### src/rtl/alu_instr_sequencer.sv
// Front-end sequencer for the combinational ALU: accepts ARM-style instructions,
// decodes them, checks the condition against held NZCV and runs decode/exec/writeback.
module alu_instr_sequencer #(
  parameter logic [3:0] PC_REG      = 4'd15,
  parameter logic [3:0] FLAGS_RESET = 4'b0000
) (
  input  logic        clk,
  input  logic        rst_n,
  input  logic        instr_valid,
  input  logic [31:0] instr,
  output logic        instr_ready,
  output logic [3:0]  alu_cmd,
  output logic [1:0]  alu_op,
  output logic        alu_valid,
  input  logic [3:0]  alu_flags_in,
  output logic [3:0]  rn_addr,
  output logic [3:0]  rm_addr,
  output logic [3:0]  rd_addr,
  output logic        imm_sel,
  output logic [31:0] imm_value,
  output logic        reg_we,
  output logic [3:0]  flags_q,
  output logic        cond_fail,
  output logic        illegal_instr,
  output logic        busy
);

  typedef enum logic [1:0] {IDLE, DECODE, EXEC, WB} state_t;

  state_t     state_reg;
  logic [7:0] op_cmd_s_reg;  // {op, I, cmd, S} of the captured instruction

  logic [3:0]  cond_f;
  logic [1:0]  op_f;
  logic        i_f;
  logic [3:0]  cmd_f;
  logic [3:0]  rn_f;
  logic [3:0]  rd_f;
  logic [11:0] op2_f;

  assign cond_f = instr[31:28];
  assign op_f   = instr[27:26];
  assign i_f    = instr[25];
  assign cmd_f  = instr[24:21];
  assign rn_f   = instr[19:16];
  assign rd_f   = instr[15:12];
  assign op2_f  = instr[11:0];

  // Rotate the zero-extended imm8 right by twice the 4-bit rotate field.
  function automatic logic [31:0] rotate_imm(input logic [7:0] imm8, input logic [3:0] rot);
    logic [63:0] doubled;
    doubled = {24'd0, imm8, 24'd0, imm8};
    return 32'(doubled >> {rot, 1'b0});
  endfunction

  logic cond_pass_next;
  logic flag_n, flag_z, flag_c, flag_v;
  assign {flag_n, flag_z, flag_c, flag_v} = flags_q;

  always_comb begin
    cond_pass_next = 1'b0;
    case (cond_f)
      4'b0000: cond_pass_next = flag_z;
      4'b0001: cond_pass_next = !flag_z;
      4'b0010: cond_pass_next = flag_c;
      4'b0011: cond_pass_next = !flag_c;
      4'b0100: cond_pass_next = flag_n;
      4'b0101: cond_pass_next = !flag_n;
      4'b0110: cond_pass_next = flag_v;
      4'b0111: cond_pass_next = !flag_v;
      4'b1000: cond_pass_next = flag_c && !flag_z;
      4'b1001: cond_pass_next = !flag_c || flag_z;
      4'b1010: cond_pass_next = (flag_n == flag_v);
      4'b1011: cond_pass_next = (flag_n != flag_v);
      4'b1100: cond_pass_next = !flag_z && (flag_n == flag_v);
      4'b1101: cond_pass_next = flag_z || (flag_n != flag_v);
      4'b1110: cond_pass_next = 1'b1;
      default: cond_pass_next = 1'b0;
    endcase
  end

  logic        legal_cmd_next;
  logic        illegal_next;
  logic [3:0]  alu_cmd_next;
  logic [3:0]  rn_addr_next;
  logic [3:0]  rm_addr_next;
  logic [3:0]  rd_addr_next;
  logic        imm_sel_next;
  logic [31:0] imm_value_next;

  always_comb begin
    legal_cmd_next = 1'b0;
    case (cmd_f)
      4'b0000, 4'b0001, 4'b1100, 4'b0010,
      4'b0011, 4'b0100, 4'b1010: legal_cmd_next = 1'b1;
      default: legal_cmd_next = 1'b0;
    endcase
  end

  always_comb begin
    illegal_next   = 1'b0;
    alu_cmd_next   = cmd_f;
    rn_addr_next   = rn_f;
    rm_addr_next   = 4'd0;
    rd_addr_next   = rd_f;
    imm_sel_next   = 1'b0;
    imm_value_next = 32'd0;
    case (op_f)
      2'b00: begin
        illegal_next = !legal_cmd_next;
        if (i_f) begin
          imm_sel_next   = 1'b1;
          imm_value_next = rotate_imm(op2_f[7:0], op2_f[11:8]);
        end else begin
          rm_addr_next = op2_f[3:0];
        end
      end
      2'b01: begin
        alu_cmd_next   = {instr[23], 3'b000};
        imm_sel_next   = 1'b1;
        imm_value_next = {20'd0, op2_f};
      end
      2'b10: begin
        alu_cmd_next   = 4'b0000;
        rn_addr_next   = PC_REG;
        rd_addr_next   = PC_REG;
        imm_sel_next   = 1'b1;
        imm_value_next = {{6{instr[23]}}, instr[23:0], 2'b00};
      end
      default: illegal_next = 1'b1;
    endcase
  end

  logic ex_is_cmp;
  logic ex_flag_upd;
  assign ex_is_cmp   = (op_cmd_s_reg[7:6] == 2'b00) && (op_cmd_s_reg[4:1] == 4'b1010);
  assign ex_flag_upd = (op_cmd_s_reg[7:6] == 2'b00) && (op_cmd_s_reg[0] || ex_is_cmp);

  always_ff @(posedge clk or negedge rst_n) begin
    if (!rst_n) begin
      state_reg     <= IDLE;
      op_cmd_s_reg  <= 8'd0;
      instr_ready   <= 1'b0;
      alu_cmd       <= 4'd0;
      alu_op        <= 2'd0;
      alu_valid     <= 1'b0;
      rn_addr       <= 4'd0;
      rm_addr       <= 4'd0;
      rd_addr       <= 4'd0;
      imm_sel       <= 1'b0;
      imm_value     <= 32'd0;
      reg_we        <= 1'b0;
      flags_q       <= FLAGS_RESET;
      cond_fail     <= 1'b0;
      illegal_instr <= 1'b0;
      busy          <= 1'b0;
    end else begin
      cond_fail     <= 1'b0;
      illegal_instr <= 1'b0;
      alu_valid     <= 1'b0;
      reg_we        <= 1'b0;
      case (state_reg)
        IDLE: begin
          instr_ready <= 1'b1;
          // Decode is registered at capture so DECODE-cycle outputs are already valid.
          if (instr_valid && instr_ready) begin
            op_cmd_s_reg  <= instr[27:20];
            alu_cmd       <= alu_cmd_next;
            alu_op        <= op_f;
            rn_addr       <= rn_addr_next;
            rm_addr       <= rm_addr_next;
            rd_addr       <= rd_addr_next;
            imm_sel       <= imm_sel_next;
            imm_value     <= imm_value_next;
            cond_fail     <= !cond_pass_next;
            illegal_instr <= cond_pass_next && illegal_next;
            instr_ready   <= 1'b0;
            busy          <= 1'b1;
            state_reg     <= DECODE;
          end
        end
        DECODE: begin
          if (cond_fail || illegal_instr) begin
            instr_ready <= 1'b1;
            busy        <= 1'b0;
            state_reg   <= IDLE;
          end else begin
            alu_valid <= 1'b1;
            state_reg <= EXEC;
          end
        end
        EXEC: begin
          if (ex_flag_upd) begin
            flags_q <= alu_flags_in;
          end
          reg_we    <= !ex_is_cmp;
          state_reg <= WB;
        end
        WB: begin
          instr_ready <= 1'b1;
          busy        <= 1'b0;
          state_reg   <= IDLE;
        end
        default: state_reg <= IDLE;
      endcase
    end
  end

endmodule

### config.mk
export PLATFORM = ihp-sg13g2
export DESIGN_NAME = alu_instr_sequencer
export DESIGN_NICKNAME = d
export VERILOG_FILES = /design/src/rtl/alu_instr_sequencer.sv
export SDC_FILE = /design/constraint.sdc
export NUM_CORES = 1
export LEC_CHECK = 0
export BUFFER_PORTS_ARGS = -buffer_cell sg13g2_buf_2
export CELL_PAD_IN_SITES_DETAIL_PLACEMENT = 0
export CELL_PAD_IN_SITES_GLOBAL_PLACEMENT = 1
export CORE_MARGIN = 24
export CORE_UTILIZATION = 38
export CTS_CLUSTER_DIAMETER = 100
export CTS_CLUSTER_SIZE = 8
export DETAILED_ROUTE_END_ITERATION = 8
export PLACE_DENSITY = 0.74
export SLEW_MARGIN = 20
export SYNTH_ARGS = -nofsm -noshare
export SYNTH_HDL_FRONTEND = slang
export SYNTH_SLANG_ARGS = --single-unit
### constraint.sdc
create_clock -name clk -period 1 [get_ports clk]
set_input_delay 0.1 -clock clk [delete_from_list [all_inputs] [get_ports clk]]
set_output_delay 0.1 -clock clk [all_outputs]
set_load 0.05 [all_outputs]
==> run_results.csv, run 1 <==
group,metric,value,unit
yosys,seq_area_frac_synth,51.6,%
die,tap_cells,0,
sta,fin_skew,7.29,ps
die,core_area,16200,um2
route,post_drt_via_cell_ratio,5.82,
route,wl_per_cell,28.3,um
placement,routabilityCongestion,0.496,
route,num_vias,3486,
placement,dp_hpwl,13300,um
yosys,syn_area,6460,um2
yosys,ys_ff_latch,68,
route,drc,0,
yosys,synth_flop_cell,"dfrbpq_1",
layout,largest_reg_flops,32,
power_and_ir_drop,ir_drop,0.0425,V
die,start_util,39.8,%
run,drv_cap,0,
sta,fin_hold_ws,3.11,ps
clocking,cts_buffer_depth,2,
setup_path,crit_path_max_fanout,6,
placement,dpl.cell_count,542,
layout,drive_above_1_share,30.6,%
sta,rsz0062_at_grt,"yes",
sta,tns,0,ps
route,antenna_left,0,
die,die-area,31800,um2
yosys,synthTopCellsByCount,"68 x dfrbpq_1, 47 x o21ai_1, 38 x a22oi_1, 38 x inv_1",
clocking,clk_latency,340,ps
yosys,synth_top_area_share,51.6,%
setup_path,setup.worst_path.end_class,"flop",
yosys,avgSynthCellArea,17.1,um2
clocking,cts-root-buf,"buf_4",
grt,first_global_vias,3645,
yosys,synth.most_common_cell,"dfrbpq_1",
grt,overflow,0,
sta,timing.final.setup_violations,0,
sta,fin_crit,984,ps
clocking,htreeDepth,4,
hold_path,hp-class,"in2reg",
sta,finalCritPeriodShare,98.4,%
clocking,cts_buffers,17,
route,initialDrtViolationCount,159,
layout,n_fill_cell,909,
sta,tightest_slew,228,ps
grt,grt_pass1_wl,25500,um
clocking,clock_sinks,68,
layout,final_cell_area,9060,um2
setup_path,arrival,1210,ps
yosys,synth_top_area_cell,"dfrbpq_1",
grt,grt_max_degree,17,
grt,antenna_found_initial,0,
sta,hold_viol,0,
status,violations,"max-fanout violations",
yosys,synthCells,379,
yosys,synthTopCellsByArea,"dfrbpq_1 52%, mux2_1 8.7%, o21ai_1 6.6%",
die,rows,33,
yosys,synth.distinct_cells,30,
layout,layout.nets,625,
layout,antennaDiodeCount,0,
setup_path,critPathLaunchType,"flop",
layout,final_cell_count_no_fill,599,
yosys,syn-num-nets,418,
placement,numPortBuffers,99,
sta,drv_fanout,1,
power_and_ir_drop,leakagePower,0.512,uW
clocking,cts_tree,"built",
layout,area_delta_synth_final,40.1,%
status,run_status,"finished, violations left",
die,io_pins,100,
setup_path,critPathKind,"reg2reg",
setup_path,reg2reg_depth,8,
sta,fmax,1020,MHz
grt,track_usage,7.30,%
hold_path,whs_path_depth,3,
setup_path,cp.required,1220,ps
die,die_y,178,um
placement,pre_cts_ws,-48.1,ps
sta,max_slew_margin,90.9,%
sta,setup_slack,15.8,ps
clocking,path_clk_slew,30,ps
route,drt-total-wl,17000,um
sta,finalMaxSlewViolations,0,
yosys,yosysWarningCount,1,
placement,placed_area,8060,um2
route,drt-pass1-iter-count,4,
die,die_x,178,um
power_and_ir_drop,power.density,1420,nW/um2
-- cells in the final DEF (no fill, tap or decap), types with 2 or more instances in the layout --
| master | netlist | final |
|---|---|---|
| nor2_2 | 0 | 4 |
| or2_1 | 4 | 4 |
| nor2_1 | 14 | 10 |
| xnor2_1 | 3 | 3 |
| nand2_1 | 31 | 31 |
| dlygate4sd3_1 | 0 | 20 |
| and2_1 | 4 | 4 |
| nand2b_1 | 6 | 6 |
| buf_16 | 0 | 2 |
| nor3_2 | 1 | 4 |
| mux2_1 | 31 | 30 |
| inv_2 | 0 | 3 |
| dfrbpq_1 | 68 | 59 |
| dfrbpq_2 | 0 | 9 |
| and3_1 | 2 | 2 |
| buf_2 | 7 | 119 |
| nor2b_1 | 12 | 12 |
| nand3_1 | 2 | 2 |
| inv_1 | 38 | 47 |
| a21oi_1 | 16 | 15 |
| nor3_1 | 8 | 5 |
| a22oi_1 | 38 | 38 |
| a21o_1 | 5 | 5 |
| o21ai_1 | 47 | 47 |
| buf_1 | 16 | 56 |
| nand4_1 | 5 | 5 |
| buf_8 | 1 | 28 |
| a221oi_1 | 11 | 11 |
| buf_4 | 3 | 10 |
-- per-stage QoR --
stage	power, uW	utilization [%]
floorplan	8850	-
finish	12800	55.8
global route	13500	55.8
detailed placement	10500	49.7
global placement	10500	49.7
CTS	12700	54.8
-- worst max-delay path, cell delays in order (launching register included) --
cell      delay (ps)
dfrbpq_2         200
inv_2             30
nand4_1          100
buf_2            130
buf_8            100
nor3_2            80
buf_2            120
a22oi_1           70
inv_1             40
-- layout make-up --
class	instances	area, um2	share of cell area [%]
sequential	68	3350	37.0
timing repair buffer	215	2300	25.3
inverter	38	212	2.34
clock buffer	20	414	4.57
multi-input combinational	246	2720	30.1
clock inverter	12	65.3	0.721
-- power breakdown --
part / total (uW) / internal, uW / switching [uW]
Sequential: 5840 / 5430 / 410
Clock: 2110 / 1280 / 831
Combinational: 4890 / 1760 / 3130
-- cell families (layout without fill, tap and decap cells) --
| family | count (synthesis) | count (layout) | share of synthesized area [%] |
|---|---|---|---|
| AOI/OAI and AO/OA | 117 | 117 | 18.7 |
| xor gates and xnor gates | 3 | 3 | 0.674 |
| buffers and inverters | 65 | 285 | 7.02 |
| DFF | 68 | 68 | 51.6 |
| muxes | 32 | 32 | 9.29 |
| and+or+nand+nor | 94 | 94 | 12.8 |
-- path summary, 6_finish.rpt --
check,startpoint,endpoint,slack (ps)
worst min-delay path,instr[23],op_cmd_s_reg[3],3
worst max register to register,state_reg[0],rm_addr[2],20
min in group asynchronous,rst_n,imm_value[27],30
worst max-delay path,state_reg[0],rm_addr[2],20
worst min register to register,state_reg[0],state_reg[0],270
max in group asynchronous,rst_n,imm_value[25],670
-- metal layers --
| layer | GRT usage (%) | part of all wire (%) | routed length [um] | vias to the layer above |
|---|---|---|---|---|
| Metal1 | - | - | - | 1823 |
| Metal2 | 17.5 | 51 | 8730 | 1593 |
| Metal3 | 12.2 | 46 | 7860 | 70 |
| Metal4 | 0 | 2.3 | 391 | 0 |
| Metal5 | 0 | 0 | 0 | - |
-- timing repair --
item / CTS / global route
setup buffers: 0 / 5
pin swaps: 0 / 14
hold buffers: 20 / 0
hold endpoints to repair: 23 / 0
endpoints found under the setup margin: 10 / 36
gates resized for setup: 6 / 22
Note: power is estimated with default switching activity, not from simulation.
==> run 2, diff against run 1 <==
==> constraint.sdc (replaced) <==
create_clock -name clk -period 1 [get_ports clk]
set_input_delay 0.05 -clock clk [delete_from_list [all_inputs] [get_ports clk]]
set_output_delay 0.05 -clock clk [all_outputs]
set_load 0.05 [all_outputs]
==> run 2 against run 1 <==
- the run still ends with max-fanout violations unresolved
- design area grew 1.1%
- register-to-register slack is essentially flat
- sequential power is essentially flat
- critical path type unchanged
- largest cell class unchanged
==> run_results.csv, run 2 (same netlist as run 1, synthesis figures left out) <==
group,metric,value,unit
sta,finalCritPeriodShare,99.8,%
sta,tightest_slew,231,ps
route,initialDrtViolationCount,150,
clocking,cts-root-buf,"buf_4",
setup_path,path_cells,"inv_2 > nand4_1 > buf_4 > buf_1 > nor2_2 > buf_1 > a221oi_1 > inv_1",
sta,timing.final.setup_violations,0,
clocking,clk_latency,340,ps
setup_path,path_common_cell,"buf_1",
setup_path,crit_path_max_fanout,7,
die,start_util,39.8,%
layout,largest_reg_flops,32,
grt,metal4_usage,0,%
placement,dp_hpwl,13200,um
run,drv_cap,0,
route,drc,0,
die,die_y,178,um
sta,finalMaxSlewViolations,0,
clocking,cts_buffers,17,
sta,fin_crit,998,ps
grt,grt_max_degree,17,
setup_path,arrival,1220,ps
die,io_pins,100,
setup_path,cpLargestDelayFamily,"buffers and inverters",
power_and_ir_drop,total_power,12900,uW
hold_path,whs_path_depth,3,
layout,layout.nets,638,
status,run_status,"finished, violations left",
power_and_ir_drop,netSwitchingFraction,34.0,%
setup_path,setup.worst_path.end_class,"flop",
route,post_drt_via_cell_ratio,5.85,
clocking,cts_tree,"built",
die,rows,33,
grt,grt_pass1_wl,25400,um
power_and_ir_drop,power_switching,4380,uW
sta,fmax,1000,MHz
route,wl_per_cell,27.6,um
setup_path,worst_path_largest_cell_delay,190,ps
sta,fin_hold_ws,27.6,ps
grt,track_usage,7.21,%
layout,area_delta_synth_final,41.6,%
power_and_ir_drop,p_clk_share,16.1,%
grt,first_global_vias,3752,
grt,grt_use_metal3,12.4,%
hold_path,hp-class,"in2reg",
setup_path,critPathLaunchType,"flop",
setup_path,cp.required,1220,ps
clocking,path_clk_slew,40,ps
layout,n_fill_cell,925,
power_and_ir_drop,leakagePower,0.503,uW
setup_path,path_buf_inv,5,
layout,regArea,3340,um2
sta,fin_skew,4.43,ps
placement,numPortBuffers,99,
power_and_ir_drop,power.density,1410,nW/um2
layout,multi_input_area,2720,um2
layout,drive_above_1_share,28.1,%
route,num_vias,3581,
layout,mostFrequentLayoutCell,"buf_2",
die,die-area,31800,um2
grt,overflow,0,
route,drt-total-wl,16900,um
status,violations,"max-fanout violations",
sta,max_slew_margin,90.8,%
placement,routabilityCongestion,0.500,
setup_path,critPathKind,"reg2reg",
sta,hold_viol,0,
layout,layout_common_cells,"117 x buf_2, 68 x buf_1, 61 x dfrbpq_1, 47 x inv_1, 47 x o21ai_1",
route,drt-pass1-iter-count,4,
die,die_x,178,um
die,core_area,16200,um2
clocking,cts_buffer_depth,2,
setup_path,reg2reg_depth,8,
clocking,clock_sinks,68,
power_and_ir_drop,sequentialPowerShare,45.4,%
clocking,htreeDepth,4,
sta,drv_fanout,1,
grt,grt_busiest_layer,"Metal2",
power_and_ir_drop,intPower,8490,uW
grt,use_metal2,16.9,%
die,tap_cells,0,
setup_path,crit_path_top_delay_cell,"dfrbpq_2",
route,antenna_left,0,
layout,antennaDiodeCount,0,
power_and_ir_drop,pwr-share-comb,38.5,%
sta,rsz0062_at_grt,"yes",
grt,antenna_found_initial,0,
power_and_ir_drop,ir_drop,0.0186,V
setup_path,crit_cells,8,
## run 2: changes by cell type in the layout (fill, tap and decap cells not counted), sizes merged
cell	previous run	this run
dlygate4sd3	20	28
buf	215	219
dlygate4sd2	0	1
## run 2: cell type report
type | count | share of cell area [%]
Sequential cell | 68 | 36.5
Multi-Input combinational cell | 246 | 29.8
Timing Repair Buffer | 228 | 26.2
Clock buffer | 20 | 4.52
Inverter | 38 | 2.32
Clock inverter | 12 | 0.714
## run 2: final timing paths
check,start,end,slack (ps)
max,state_reg[1],imm_value[14],2
min,instr[10],imm_value[15],30
max reg2reg,state_reg[1],imm_value[14],2
min reg2reg,imm_value[1],imm_value[1],290
max in group asynchronous,rst_n,state_reg[1],300
min in group asynchronous,rst_n,imm_value[18],350
## run 2: worst register-to-register path, stage by stage, from the launching register on
cell	delay (ps)
dfrbpq_2	190
inv_2	30
nand4_1	160
buf_4	160
buf_1	90
nor2_2	80
buf_1	90
a221oi_1	60
inv_1	40
## run 2: repair_timing
item,CTS,global route
endpoints found under the setup margin,27,50
pin swaps,3,24
setup buffers,8,16
hold buffers,28,1
resized for setup,15,13
hold endpoints to repair,43,1
## run 2: power by group through the flow
stage	clock [uW]	combinational [uW]	sequential (uW)
after floorplan	0	1360	7490
after global placement	0	4560	5860
after detailed placement	0	4580	5900
after CTS	2110	4840	5860
after global routing	2250	5300	5960
final	2070	4950	5850
## run 2: per-stage QoR
step	cells	setup WS, ps	instance area [um2]	utilization (%)	setup TNS (ps)
after floorplan	379	2.03	6480	-	0
after global placement	529	-10.2	7870	48.5	-24.8
after detailed placement	529	-64.7	7870	48.5	-635
after CTS	597	-8.23	8980	55.3	-20.5
after global routing	612	-62.0	9150	56.4	-749
final	612	1.58	9150	56.4	0
## run 2: metal layers
layer	vias to the layer above	wire, um
Metal1	1853	-
Metal5	-	0
Metal3	65	8010
Metal2	1663	8520
Metal4	0	345
